`src/rtl/ripple_window_ctrl.sv`:
```
// Gated event counter sequencer for an external 4-bit asynchronous ripple counter.
// Optional macro RIPPLE_CHECK_EN adds an err output comparing the capture against a shadow count.
module ripple_window_ctrl #(
    parameter int N      = 4,
    parameter int WIN_W  = 16,
    parameter int SETTLE = 2
) (
    input  logic             clk,
    input  logic             reset,
    input  logic             start,
    input  logic [WIN_W-1:0] win_len,
    input  logic             ev,
    input  logic [N-1:0]     rc_q,
    output logic             rc_tick,
    output logic             rc_clr,
    output logic             busy,
    output logic             res_valid,
    input  logic             res_ready,
    output logic [N-1:0]     result,
    output logic             ovf
`ifdef RIPPLE_CHECK_EN
    ,
    output logic             err
`endif
);

    typedef enum logic [2:0] {
        S_IDLE,
        S_CLEAR,
        S_RUN,
        S_SETTLE,
        S_CAPTURE,
        S_HOLD
    } state_t;

    localparam logic [WIN_W-1:0] SETTLE_LOAD = WIN_W'(SETTLE);

    state_t           state_reg, state_next;
    logic [WIN_W-1:0] win_cnt_reg, win_cnt_next;
    logic             rc_tick_reg, rc_tick_next;
    logic             rc_clr_reg, rc_clr_next;
    logic             res_valid_reg, res_valid_next;
    logic [N-1:0]     result_reg, result_next;
    logic             ovf_reg, ovf_next;

`ifdef RIPPLE_CHECK_EN
    // Full shadow count, saturating at 2^N so the overflow bit is sticky.
    localparam logic [N:0] SHADOW_SAT = {1'b1, {N{1'b0}}};
    logic [N:0] shadow_reg, shadow_next;
    logic       err_reg, err_next;
`else
    // Low bits wrap like the ripple counter; only the overflow flag matters.
    logic [N-1:0] tick_lo_reg, tick_lo_next;
    logic         ovf_flag_reg, ovf_flag_next;
`endif

    always_comb begin
        state_next     = state_reg;
        win_cnt_next   = win_cnt_reg;
        rc_tick_next   = 1'b0;
        rc_clr_next    = 1'b0;
        res_valid_next = 1'b0;
        result_next    = result_reg;
        ovf_next       = ovf_reg;
`ifdef RIPPLE_CHECK_EN
        shadow_next    = shadow_reg;
        err_next       = err_reg;
`else
        tick_lo_next   = tick_lo_reg;
        ovf_flag_next  = ovf_flag_reg;
`endif
        case (state_reg)
            S_IDLE: begin
                if (start) begin
                    win_cnt_next = win_len;
                    rc_clr_next  = 1'b1;
                    state_next   = S_CLEAR;
`ifdef RIPPLE_CHECK_EN
                    shadow_next   = '0;
`else
                    tick_lo_next  = '0;
                    ovf_flag_next = 1'b0;
`endif
                end
            end
            S_CLEAR: begin
                if (win_cnt_reg != '0) begin
                    state_next = S_RUN;
                end else begin
                    state_next   = S_SETTLE;
                    win_cnt_next = SETTLE_LOAD;
                end
            end
            S_RUN: begin
                rc_tick_next = ev;
                if (ev) begin
`ifdef RIPPLE_CHECK_EN
                    if (shadow_reg != SHADOW_SAT)
                        shadow_next = shadow_reg + 1'b1;
`else
                    if (tick_lo_reg == '1)
                        ovf_flag_next = 1'b1;
                    tick_lo_next = tick_lo_reg + 1'b1;
`endif
                end
                if (win_cnt_reg == WIN_W'(1)) begin
                    state_next   = S_SETTLE;
                    win_cnt_next = SETTLE_LOAD;
                end else begin
                    win_cnt_next = win_cnt_reg - 1'b1;
                end
            end
            S_SETTLE: begin
                // Counts SETTLE..0, giving SETTLE+1 cycles for the ripple to resolve.
                if (win_cnt_reg == '0)
                    state_next = S_CAPTURE;
                else
                    win_cnt_next = win_cnt_reg - 1'b1;
            end
            S_CAPTURE: begin
                result_next = rc_q;
`ifdef RIPPLE_CHECK_EN
                ovf_next    = (shadow_reg >= SHADOW_SAT);
                err_next    = (rc_q != shadow_reg[N-1:0]);
`else
                ovf_next    = ovf_flag_reg;
`endif
                state_next  = S_HOLD;
            end
            S_HOLD: begin
                if (res_valid_reg && res_ready) begin
                    state_next = S_IDLE;
`ifdef RIPPLE_CHECK_EN
                    err_next   = 1'b0;
`endif
                end else begin
                    res_valid_next = 1'b1;
                end
            end
            default: state_next = S_IDLE;
        endcase
    end

    always_ff @(posedge clk or negedge reset) begin
        if (!reset) begin
            state_reg     <= S_IDLE;
            win_cnt_reg   <= '0;
            rc_tick_reg   <= 1'b0;
            rc_clr_reg    <= 1'b1;
            res_valid_reg <= 1'b0;
            result_reg    <= '0;
            ovf_reg       <= 1'b0;
`ifdef RIPPLE_CHECK_EN
            shadow_reg    <= '0;
            err_reg       <= 1'b0;
`else
            tick_lo_reg   <= '0;
            ovf_flag_reg  <= 1'b0;
`endif
        end else begin
            state_reg     <= state_next;
            win_cnt_reg   <= win_cnt_next;
            rc_tick_reg   <= rc_tick_next;
            rc_clr_reg    <= rc_clr_next;
            res_valid_reg <= res_valid_next;
            result_reg    <= result_next;
            ovf_reg       <= ovf_next;
`ifdef RIPPLE_CHECK_EN
            shadow_reg    <= shadow_next;
            err_reg       <= err_next;
`else
            tick_lo_reg   <= tick_lo_next;
            ovf_flag_reg  <= ovf_flag_next;
`endif
        end
    end

    assign rc_tick   = rc_tick_reg;
    assign rc_clr    = rc_clr_reg;
    assign busy      = (state_reg != S_IDLE);
    assign res_valid = res_valid_reg;
    assign result    = result_reg;
    assign ovf       = ovf_reg;
`ifdef RIPPLE_CHECK_EN
    assign err       = err_reg;
`endif

endmodule

```
`config.mk`:
```
export PLATFORM = asap7
export DESIGN_NAME = ripple_window_ctrl
export DESIGN_NICKNAME = d
export VERILOG_FILES = /design/src/rtl/ripple_window_ctrl.sv
export SDC_FILE = /design/constraint.sdc
export NUM_CORES = 1
export LEC_CHECK = 0
export BUFFER_PORTS_ARGS = -buffer_cell BUFx2_ASAP7_75t_R
export CAP_MARGIN = 20
export CORE_UTILIZATION = 60
export CORNER = TC
export CTS_BUF_LIST = BUFx2_ASAP7_75t_R
export DETAILED_ROUTE_END_ITERATION = 8
export HOLD_SLACK_MARGIN = 12.0
export PLACE_DENSITY = 0.92
export REMOVE_ABC_BUFFERS = 1
export SYNTH_ARGS = -nofsm -noshare
export SYNTH_HDL_FRONTEND = slang
export SYNTH_SLANG_ARGS = --single-unit
```
`constraint.sdc`:
```
# times in ps, capacitances in fF
create_clock -name clk -period 400 [get_ports clk]
set_input_delay 20 -clock clk [delete_from_list [all_inputs] [get_ports clk]]
set_output_delay 20 -clock clk [all_outputs]
set_load 0.5 [all_outputs]
```
Yosys cells after proc, flatten, opt, wreduce, memory -nomap -nowiden
Cells that the tools add are included.
{ "word_totals": {"in_bits": 25, "word_cells": 60, "register_bits": 32, "output_inout_bits": 9} }
{ "op_classes": {"n_reduce_logical": 11, "muxes": 23, "n_eq_ne": 15, "add_sub_neg": 2} }
{ "ops": {"columns": ["op", "count"], "rows": [
  ["16-bit two-way mux", 4],
  ["16-bit case mux with 4 select lines", 1],
  ["3-bit case mux with 6 select lines", 1],
  ["16-bit by 1-bit equality test with 1-bit output, second input constant", 1],
  ["16-bit logical NOT", 1],
  ["2-bit != test, second input constant", 8],
  ["16-bit nonzero test", 1],
  ["16-bit by 1-bit subtractor with 16-bit output, second input constant", 1],
  ["3-bit two-way mux", 4],
  ["4-bit AND reduction", 3],
  ["1-bit two-way mux", 9],
  ["4-bit two-way mux", 2],
  ["4-bit case mux with 2 select lines", 1],
  ["3-bit by 2-bit equality test with 1-bit output, second input constant", 2],
  ["3-bit equality test, second input constant", 2],
  ["4-bit by 1-bit adder with 4-bit output, second input constant", 1],
  ["4-bit equality test, second input constant", 1],
  ["4-bit nonzero test", 1],
  ["3-bit by 1-bit equality test with 1-bit output, second input constant", 1],
  ["3-bit logical NOT", 1],
  ["3-bit AND reduction", 1],
  ["3-bit nonzero test", 1],
  ["1-bit case mux with 2 select lines", 1],
  ["2-bit nonzero test", 1],
  ["1-bit logical AND", 1]
]} }

Depth between registers and ports, before layout
Gate-level depths: netlist of the first run.
{ "depth": {"word_depth": 4, "ltp_mapped": 8, "depth_no_buf": 5} }

Least setup slack after synthesis of the first run
OpenSTA, ideal clock, no wires.
{ "synth_path": {"path_kind": "register to register", "start": "register win_cnt_reg[8]", "end": "register win_cnt_reg[10]", "synth_period_minus_slack_ps": 272.6, "path_slack_ps": 127.4, "path_buffers": 1, "t_arrival_ps": 253.8, "required_time_ps": 381.2, "stages_incl_launch_ff": 7, "setup_time_ps": 18.8, "cell_sequence": "DFFASRHQNx1 -> AND4x2 -> AND4x2 -> NOR2x2 -> BUFx5 -> OAI21x1 -> AO22x2"} }
{ "synth_between": {"elab_chain_cells": 3, "elab_cells_between_ends": 10, "cone_classes": "add/sub (1); eq/ne (3); mux (3); reduce/logical (3)"} }
{ "synth_lines": {"columns": ["element", "line_no", "rtl"], "rows": [
  ["start, declared", "39", "logic [WIN_W-1:0] win_cnt_reg, win_cnt_next;"],
  ["start signal, assigned", "162", "win_cnt_reg <= win_cnt_next;"],
  ["16-bit by 1-bit subtractor with 16-bit output, or another cell as far along", "110, 118", null],
  ["16-bit two-way mux, or another cell as far along", "115", "if (win_cnt_reg == '0)"],
  ["16-bit case mux with 4 select lines / 4-bit AND reduction (equally long branches)", null, null]
]} }
Parallel ways exist; a longest one is shown, timed or not. The select of a mux whose other input is x is not followed.
A chain may end at the register's enable or synchronous reset.

Worst setup path after layout of the first run
{ "layout_path": {"start": "register win_cnt_reg[2]", "end": "register win_cnt_reg[14]"} }
The elaborated chain is that of the path after synthesis.

==> reports/results.txt, run 1 <==
Final ANT Viol Nets: 0
Via density: 6.75
CTS tree: built
DIE WIDTH: 9.04 um
leakage: 28.2 nW
port buffer count: 33
post-synthesis xor/xnor area fraction: 0.0216
Clock transition at path regs: 32 ps
Post-Syn Area: 29.7 sq um
Inserted Diodes: 0
max reg flops: 16
CTS Buffer Depth: 2
gr ovfl total: 0
Worst-Margin Slew: 142 ps
r2r setup slk: 62 ps
Num CTS Buffers: 5
final max-slew violation count: 0
Clock power frac: 0.127
post-layout minimum cycle time: 338 ps
Placer Congestion: 0.493
global-route wire length before repair: 992 um
Worst Reg-to-Reg Cells: 5
Clk Latency, worst-skew pair: 52 ps
Fmax: 2960 MHz
first drt pass iteration count: 4
# nets final: 331
post-synthesis compound-gate area fraction: 0.283
reg2reg start: win_cnt_reg[2]$_DFFE_PN0P_
post-synthesis simple-gate area fraction: 0.197
area delta synth->final: 25.0%
Hold EP: rc_clr$_DFF_PN1_
critical path launch point type: flip-flop
IO Count: 34
slowest CP cell: DFFASRHQNx1
die area: 81.7 sq um
crit-path max cell delay: 78 ps
Comb pwr share: 0.443
r2r endpoint: win_cnt_reg[14]$_DFFE_PN0P_
synth warn: 1
Avg Inst Size Synth: 0.144 sq um
via count: 2,408
Util after Layout: 0.790
post-route setup TNS: 0 ps
DRC Markers: 0
starting density of the core: 0.633
worst hold path class: input pin to flip-flop
final WL: 587 um
WL/cell: 1.64 um
Switching Fraction: 0.388
largest family of logic cells by synthesized area: compound AO/OA/AOI/OAI gates
clock root buffer: BUFx2
most frequent cells in the layout: 78 x BUFx2, 32 x DFFASRHQNx1, 32 x TIEHIx1
Cell Pwr Density: 10,500 nW/um^2
CP endpoint kind: flip-flop
Seq pwr share: 0.431
most common cell after layout, fill and taps aside: BUFx2
count of final setup violators: 0
fraction of the mapped netlist area in adder cells: 0
row count: 25
ys flop type: DFFASRHQNx1
Synth area leaders: DFFASRHQNx1 41%, OAI22x1 5.4%, AO22x2 4.9%, AO32x1 4.7%, AO21x1 4.1%
Synth async-reset ratio: 1.00
critical path class: flip-flop to flip-flop
top cell type by total area after synthesis: DFFASRHQNx1
status: finished clean
count of cell types in the netlist: 39
HPWL after DPL: 411 um
Arr. time, crit path: 373 ps
RSZ-0062 raised after global routing: no
hold path start: start
max-cap violations: 0
Register Area: 12.1 sq um
Yosys top cell area share: 0.408
skew final: 4.78 ps
most used cell, CP: AND4x1
Rel. slew slack: 0.556
GRT Overall Usage: 0.0958
worst ir drop on vdd: 0.00211 V
area of the multi-input gates: 14.9 sq um
Seq/Total Area, Yosys: 0.408
register bit total from synthesis: 32
Int Pwr: 0.239 mW
Fill cells: 227
WHS Path Cells: 3
Mapped Cells: 206
detailed router's first-iteration violation count: 66
core area: 47.0 sq um
vias in the first global route: 2,275
H-tree depth: 2
total power: 0.391 mW
die height: 9.04 um
worst path cell trace: AND4x1 > AND4x1 > AND3x1 > AO32x1 > AO22x2
Crit Path Max Fanout: 11
final hold viol count: 0
Tcrit/Tclk final: 0.845
pin count of the biggest net entering global routing: 32
CP required: 435 ps
Sink Count: 32
fraction of layout instances using a drive strength above 1: 0.407
sw power: 0.152 mW
## cell type report
class / count / share of cell area
Inverter: 26 / 0.0322
Sequential cell: 32 / 0.326
Clock buffer: 6 / 0.0118
Timing Repair Buffer: 75 / 0.148
Tap cell: 50 / 0.0392
Clock inverter: 2 / 0.00353
Tie cell: 32 / 0.0377
Multi-Input combinational cell: 134 / 0.401
## critical path, delay by kind of cell (launching register included)
| family | cells | cell delay [ps] |
|---|---|---|
| AO/OA/AOI/OAI | 2 | 51 |
| AND/OR/NAND/NOR | 3 | 188 |
| flip-flops | 1 | 78 |
## kinds of logic (layout without fill, tap and decap cells)
logic type             after synthesis  after routing
AO/OA/AOI/OAI                       70             70
XOR/XNOR                             4              4
buffers and inverters               39            109
flip-flops                          32             32
other                                1             32
AND/OR/NAND/NOR                     60             60
## layer usage
| metal | wire length (um) | GRT usage | up-vias |
|---|---|---|---|
| M1 | - | - | 913 |
| M2 | 190 | 0.198 | 1291 |
| M3 | 306 | 0.211 | 178 |
| M4 | 74 | 0.0292 | 26 |
| M5 | 16 | 0.0251 | 0 |
| M6 | 0 | 0 | 0 |
| M7 | 0 | 0 | - |
## timing repair
| item | CTS | global route |
|---|---|---|
| gates resized for setup | 0 | 0 |
| setup buffers | 0 | 0 |
| endpoints found under the hold margin | 59 | 0 |
| hold buffers | 39 | 0 |
## power by group through the flow
stage | logic [mW] | clock network (mW) | registers [mW]
finish | 0.173 | 0.0495 | 0.168
global route | 0.180 | 0.0527 | 0.171
CTS | 0.172 | 0.0502 | 0.168
detailed placement | 0.165 | 0 | 0.170
global placement | 0.162 | 0 | 0.169
floorplan | 0.141 | 0 | 0.166
## cell usage after synthesis (all sizes together) (3+ instances only)
library cell	count
AND2	10
AND3	11
AND4	9
AO21	14
AO22	11
AO32	12
AOI21	5
AOI22	3
BUF	13
DFFASRHQN	32
INV	26
NAND2	8
NOR2	11
OA21	7
OAI21	4
OAI22	11
OR3	3
## stage by stage
stage	hold WS [ps]	area (sq um)	setup WS [ps]	std cells
finish	16.1	37.2	62.2	357
global route	13.6	37.2	54.2	357
CTS	14.6	37.2	64.4	357
detailed placement	44.3	33.8	71.9	310
global placement	43.7	33.8	74.3	310
floorplan	-6.67	29.6	43.1	224
## worst max path at each step
stage	slack (ps)	from	depth (start not counted)	endpoint
final	62	win_cnt_reg[2]$_DFFE_PN0P_	5	win_cnt_reg[14]$_DFFE_PN0P_
after global routing	54	win_cnt_reg[2]$_DFFE_PN0P_	5	win_cnt_reg[10]$_DFFE_PN0P_
after CTS	64	win_cnt_reg[2]$_DFFE_PN0P_	5	win_cnt_reg[14]$_DFFE_PN0P_
after detailed placement	72	win_cnt_reg[2]$_DFFE_PN0P_	5	win_cnt_reg[2]$_DFFE_PN0P_
after global placement	74	win_cnt_reg[2]$_DFFE_PN0P_	5	win_cnt_reg[14]$_DFFE_PN0P_
after floorplan	43	state_reg[1]$_DFFE_PN0P_	5	win_cnt_reg[13]$_DFFE_PN0P_
Note: power is estimated with default switching activity, not from simulation.
==> run 2, diff against run 1 <==
- CORE_UTILIZATION: 60 -> 53
- PLACE_DENSITY: 0.92 -> 0.87
- clock period: 400 -> 300 ps (I/O delays scaled with it)
==> reports/results.txt, run 2 (same netlist as run 1, synthesis figures left out) <==
status: finished clean
RSZ-0062 raised after global routing: no
Cell Pwr Density: 14,000 nW/um^2 (+33%)
Sink Count: 32 (unchanged)
global-route wire length before repair: 1020 um (+2.6%)
port buffer count: 33 (unchanged)
Inserted Diodes: 0 (unchanged)
final WL: 625 um (+6.5%)
Arr. time, crit path: 326 ps (-47 ps)
row count: 27 (+8.0%)
clock root buffer: BUFx2
Placer Congestion: 0.508 (+3.0%)
WL/cell: 1.63 um (-0.75%)
count of final setup violators: 0 (unchanged)
Worst Reg-to-Reg Cells: 6 (+1)
Worst-Margin Slew: 141 ps (-1.42 ps)
Rel. slew slack: 0.560 (+0.00445)
detailed router's first-iteration violation count: 26 (-61%)
Crit Path Max Fanout: 10 (-1)
via count: 2,528 (+5.0%)
leakage: 31.8 nW (+13%)
area delta synth->final: 31.8%
skew final: 5.01 ps (+0.230 ps)
DRC Markers: 0 (unchanged)
reg2reg start: win_cnt_reg[0]$_DFFE_PN0P_
HPWL after DPL: 435 um (+5.8%)
Hold WS: 14.5 ps (-1.64 ps)
die height: 9.49 um (+5.0%)
CTS tree: built
Final ANT Viol Nets: 0 (unchanged)
post-layout minimum cycle time: 293 ps (-44.7 ps)
most common cell after layout, fill and taps aside: BUFx2
vias in the first global route: 2,341 (+2.9%)
DIE WIDTH: 9.49 um (+5.0%)
pin count of the biggest net entering global routing: 32 (unchanged)
CTS Buffer Depth: 2 (unchanged)
IO Count: 34 (unchanged)
critical path class: flip-flop to flip-flop
die area: 90.1 sq um (+10%)
WHS Path Cells: 5 (+2)
crit-path max cell delay: 76 ps (-3 ps)
Clock transition at path regs: 30 ps (-2 ps)
total power: 0.549 mW (+41%)
worst path cell trace: AND4x1 > BUFx3 > AND4x1 > AND3x1 > AO32x1 > AO22x2
CP required: 333 ps (-102 ps)
starting density of the core: 0.548 (-0.0851)
CP endpoint kind: flip-flop
hold path start: win_len[11]
H-tree depth: 2 (unchanged)
GRT Overall Usage: 0.0872 (-0.00854)
Hold EP: win_cnt_reg[11]$_DFFE_PN0P_
r2r endpoint: win_cnt_reg[14]$_DFFE_PN0P_
fraction of layout instances using a drive strength above 1: 0.447 (+0.0396)
core area: 54.3 sq um (+16%)
critical path launch point type: flip-flop
Fmax: 3410 MHz (+15%)
r2r setup slk: 7 ps (-55 ps)
non-filler cells, final: 383 (+7.3%)
worst ir drop on vdd: 0.00297 V (+41%)
Num CTS Buffers: 5 (unchanged)
Clk Latency, worst-skew pair: 51 ps (about the same)
Cells after DPL: 329 (+6.1%)
Via density: 6.60 (-2.1%)
Tcrit/Tclk final: 0.977 (+0.133)
final hold viol count: 0 (unchanged)
most used cell, CP: AND4x1
# nets final: 354 (+6.9%)
final max-slew violation count: 0 (unchanged)
worst hold path class: input pin to flip-flop
most frequent cells in the layout: 78 x BUFx2, 32 x DFFASRHQNx1, 32 x TIEHIx1
gr ovfl total: 0 (unchanged)
max-cap violations: 0 (unchanged)
first drt pass iteration count: 4 (unchanged)
slowest CP cell: DFFASRHQNx1
max reg flops: 16 (unchanged)
## run 2: changes by cell type in the layout (fill, tap and decap cells not counted), sizes merged
cell	delta
BUF	+22
## run 2: area by class of cell
| class | instances | area [sq um] |
|---|---|---|
| Clock inverter | 2 | 0.117 |
| Clock buffer | 5 | 0.365 |
| Fill cell | 268 | 15.1 |
| Timing Repair Buffer | 98 | 7.51 |
| Sequential cell | 32 | 12.1 |
| Multi-Input combinational cell | 134 | 14.9 |
| Tie cell | 32 | 1.40 |
| Tap cell | 54 | 1.57 |
| Inverter | 26 | 1.20 |
## run 2: stage by stage
| stage | utilization | TNS (ps) | setup slack, ps | cell area [sq um] |
|---|---|---|---|---|
| 2_1_floorplan | - | -869 | -56.9 | 29.6 |
| 3_3_place_gp | 0.648 | 0 | 17.9 | 35.2 |
| 3_5_place_dp | 0.648 | 0 | 14.0 | 35.2 |
| 4_1_cts | 0.709 | 0 | 5.88 | 38.5 |
| 5_1_grt | 0.721 | 0 | 3.76 | 39.2 |
| 6_report | 0.721 | 0 | 6.85 | 39.2 |
## run 2: critical path: cells and delay by family, from the launching register on
kind                   cells  cell delay [ps]
AOI/OAI and AO/OA          2               52
buffers and inverters      1               30
DFF                        1               76
and+or+nand+nor            3              116
## run 2: what timing repair did
action / 4_1_cts / 5_1_grt
hold buffers: 39 / 1
setup endpoints to repair: 0 / 3
setup buffers: 0 / 7
endpoints found under the hold margin: 59 / 1
resized for setup: 0 / 0
## run 2: where the power goes
part | leakage, nW | internal, mW | switching (mW)
logic | 26.1 | 0.152 | 0.130
registers | 5.26 | 0.171 | 0.0370
clock network | 0.443 | 0.0187 | 0.0409
total | 31.8 | 0.341 | 0.208
## run 2: layer usage
layer	routed length, um	track usage
M3	329	0.187
M5	15	0.0202
M2	213	0.187
M7	0	0
M4	67	0.0285
M6	0	0
## run 2: how the worst max path moves through the flow
stage,from,to,slack (ps),cells past startpoint
2_1_floorplan,state_reg[1]$_DFFE_PN0P_,win_cnt_reg[13]$_DFFE_PN0P_,-57,5
3_3_place_gp,win_cnt_reg[7]$_DFFE_PN0P_,win_cnt_reg[15]$_DFFE_PN0P_,18,6
3_5_place_dp,win_cnt_reg[7]$_DFFE_PN0P_,win_cnt_reg[13]$_DFFE_PN0P_,14,6
4_1_cts,win_cnt_reg[7]$_DFFE_PN0P_,win_cnt_reg[13]$_DFFE_PN0P_,6,6
5_1_grt,win_cnt_reg[0]$_DFFE_PN0P_,win_cnt_reg[14]$_DFFE_PN0P_,4,6
6_report,win_cnt_reg[0]$_DFFE_PN0P_,win_cnt_reg[14]$_DFFE_PN0P_,7,6
==> run 3, diff against run 2 <==
- PLACE_DENSITY: 0.87 -> not set
- PLACE_DENSITY_LB_ADDON: not set -> 0.25
==> reports/results.txt, run 3 (same netlist as run 1, synthesis figures left out) <==
status: finished clean
vias in the first global route: 2,356 (+0.64%)
Comb pwr share: 0.502 (-0.011)
most common cell after layout, fill and taps aside: BUFx2
Worst Reg-to-Reg Cells: 6 (unchanged)
Final WS setup: 9.68 ps (+2.83 ps)
first drt pass iteration count: 4 (unchanged)
hold path start: rc_q[0]
gr ovfl total: 0 (unchanged)
leakage: 30.9 nW (-3.0%)
critical path launch point type: flip-flop
Worst-Margin Slew: 140 ps (-1.23 ps)
critical path class: flip-flop to flip-flop
reg2reg start: win_cnt_reg[10]$_DFFE_PN0P_
Fmax: 3440 MHz (+0.97%)
core area: 54.3 sq um (unchanged)
Num CTS Buffers: 5 (unchanged)
final hold viol count: 0 (unchanged)
H-tree depth: 2 (unchanged)
die area: 90.1 sq um (unchanged)
CTS Buffer Depth: 2 (unchanged)
WHS Path Cells: 4 (-1)
worst ir drop on vdd: 0.00331 V (+11%)
most frequent cells in the layout: 79 x BUFx2, 32 x DFFASRHQNx1, 32 x TIEHIx1
Placer Congestion: 0.552 (+8.6%)
max reg flops: 16 (unchanged)
final WL: 610 um (-2.4%)
via count: 2,441 (-3.4%)
global-route wire length before repair: 1030 um (+0.88%)
Seq pwr share: 0.378 (about the same)
row count: 27 (unchanged)
HPWL after DPL: 427 um (-2.0%)
count of final setup violators: 0 (unchanged)
die height: 9.49 um (unchanged)
fraction of layout instances using a drive strength above 1: 0.438 (-0.00854)
Clock power frac: 0.120 (+0.011)
DRC Markers: 0 (unchanged)
port buffer count: 33 (unchanged)
Int Pwr: 0.343 mW (+0.60%)
Hold EP: result[0]$_DFFE_PN0P_
Final Cell Area: 38.8 sq um (-0.97%)
skew final: 4.67 ps (-0.343 ps)
final max-slew violation count: 0 (unchanged)
IO Count: 34 (unchanged)
Switching Fraction: 0.378 (about the same)
CP endpoint kind: flip-flop
worst slack, placed: 18.5 ps (+4.55 ps)
Clock transition at path regs: 31 ps (about the same)
RSZ-0062 raised after global routing: no
Arr. time, crit path: 325 ps (about the same)
Fill cells: 302 (+13%)
max-cap violations: 0 (unchanged)
Inserted Diodes: 0 (unchanged)
pin count of the biggest net entering global routing: 32 (unchanged)
GRT Overall Usage: 0.0888 (+0.00160)
starting density of the core: 0.548 (unchanged)
Clk Latency, worst-skew pair: 51 ps (about the same)
post-route M2 wirelength: 215 um (+0.94%)
clock root buffer: BUFx2
Rel. slew slack: 0.564 (+0.00385)
r2r setup slk: 10 ps (+3 ps)
M4 WL: 59 um (-12%)
dpl cell area: 35.3 sq um (+0.41%)
Tcrit/Tclk final: 0.968 (-0.00943)
Via density: 6.46 (-2.2%)
CTS tree: built
Cell Pwr Density: 14,200 nW/um^2 (+1.6%)
Final ANT Viol Nets: 0 (unchanged)
DR WL M3: 316 um (-4.0%)
DIE WIDTH: 9.49 um (unchanged)
sw power: 0.209 mW (+0.63%)
# nets final: 348 (-1.7%)
area delta synth->final: 30.5%
worst hold path class: input pin to flip-flop
Sink Count: 32 (unchanged)
CP required: 335 ps (+2 ps)
Hold WS: 14.5 ps (-0.0112 ps)
detailed router's first-iteration violation count: 59 (+130%)
r2r endpoint: win_cnt_reg[13]$_DFFE_PN0P_
Setup Buffers After CTS: 0 (unchanged)
WL/cell: 1.61 um (-1.1%)
post-layout minimum cycle time: 290 ps (-2.83 ps)
Crit Path Max Fanout: 13 (+3)
## run 3: final cells by class
cell class	count	area (sq um)	area share
tap	54	1.57	0.0406
clock inverter	2	0.131	0.00338
inverter	26	1.20	0.0308
clock buffer	6	0.437	0.0113
sequential	32	12.1	0.313
tie	32	1.40	0.0361
timing repair buffer	92	7.04	0.181
multi-input combinational	134	14.9	0.384
## run 3: repair_timing
item | 4_1_cts | 5_1_grt
endpoints found under the setup margin | 0 | 0
gates resized for setup | 0 | 0
endpoints found under the hold margin | 59 | 0
hold buffers | 40 | 0
## run 3: worst max path at each step
stage                                   to                   startpoint  slack [ps]  cells past startpoint
2_1_floorplan  win_cnt_reg[13]$_DFFE_PN0P_     state_reg[1]$_DFFE_PN0P_         -57                      5
3_3_place_gp    win_cnt_reg[7]$_DFFE_PN0P_  win_cnt_reg[10]$_DFFE_PN0P_          22                      6
3_5_place_dp   win_cnt_reg[15]$_DFFE_PN0P_   win_cnt_reg[1]$_DFFE_PN0P_          19                      6
4_1_cts        win_cnt_reg[15]$_DFFE_PN0P_   win_cnt_reg[1]$_DFFE_PN0P_          13                      6
5_1_grt        win_cnt_reg[15]$_DFFE_PN0P_   win_cnt_reg[1]$_DFFE_PN0P_           1                      6
6_report       win_cnt_reg[13]$_DFFE_PN0P_  win_cnt_reg[10]$_DFFE_PN0P_          10                      6
## run 3: through the flow
| stage | utilization | std cells | setup TNS, ps | total power [mW] |
|---|---|---|---|---|
| final | 0.714 | 378 | 0 | 0.552 |
| after CTS | 0.714 | 378 | 0 | 0.551 |
| after global routing | 0.714 | 378 | 0 | 0.572 |
| after global placement | 0.650 | 330 | 0 | 0.475 |
| after detailed placement | 0.650 | 330 | 0 | 0.478 |
| after floorplan | - | 224 | -869 | 0.409 |
## run 3: power by group through the flow
stage | registers, mW | clock network [mW] | logic (mW)
floorplan | 0.222 | 0 | 0.187
global placement | 0.211 | 0 | 0.264
detailed placement | 0.211 | 0 | 0.267
CTS | 0.208 | 0.0676 | 0.276
global route | 0.212 | 0.0703 | 0.290
finish | 0.209 | 0.0664 | 0.277
## run 3: critical path: stages (launching register included)
cell and delay [ps]:
DFFASRHQNx1 69, AND4x2 49, AND4x2 45, NOR2x2 31, BUFx3 36, OAI22x1 13
AO22x2 25
## run 3: routing by layer
metal,track usage,vias to the layer above,part of all wire
M7,0,-,0
M6,0,0,0
M5,0.0269,0,0.031
M4,0.0280,22,0.097
M3,0.188,139,0.52
M2,0.188,1333,0.35
M1,-,947,-
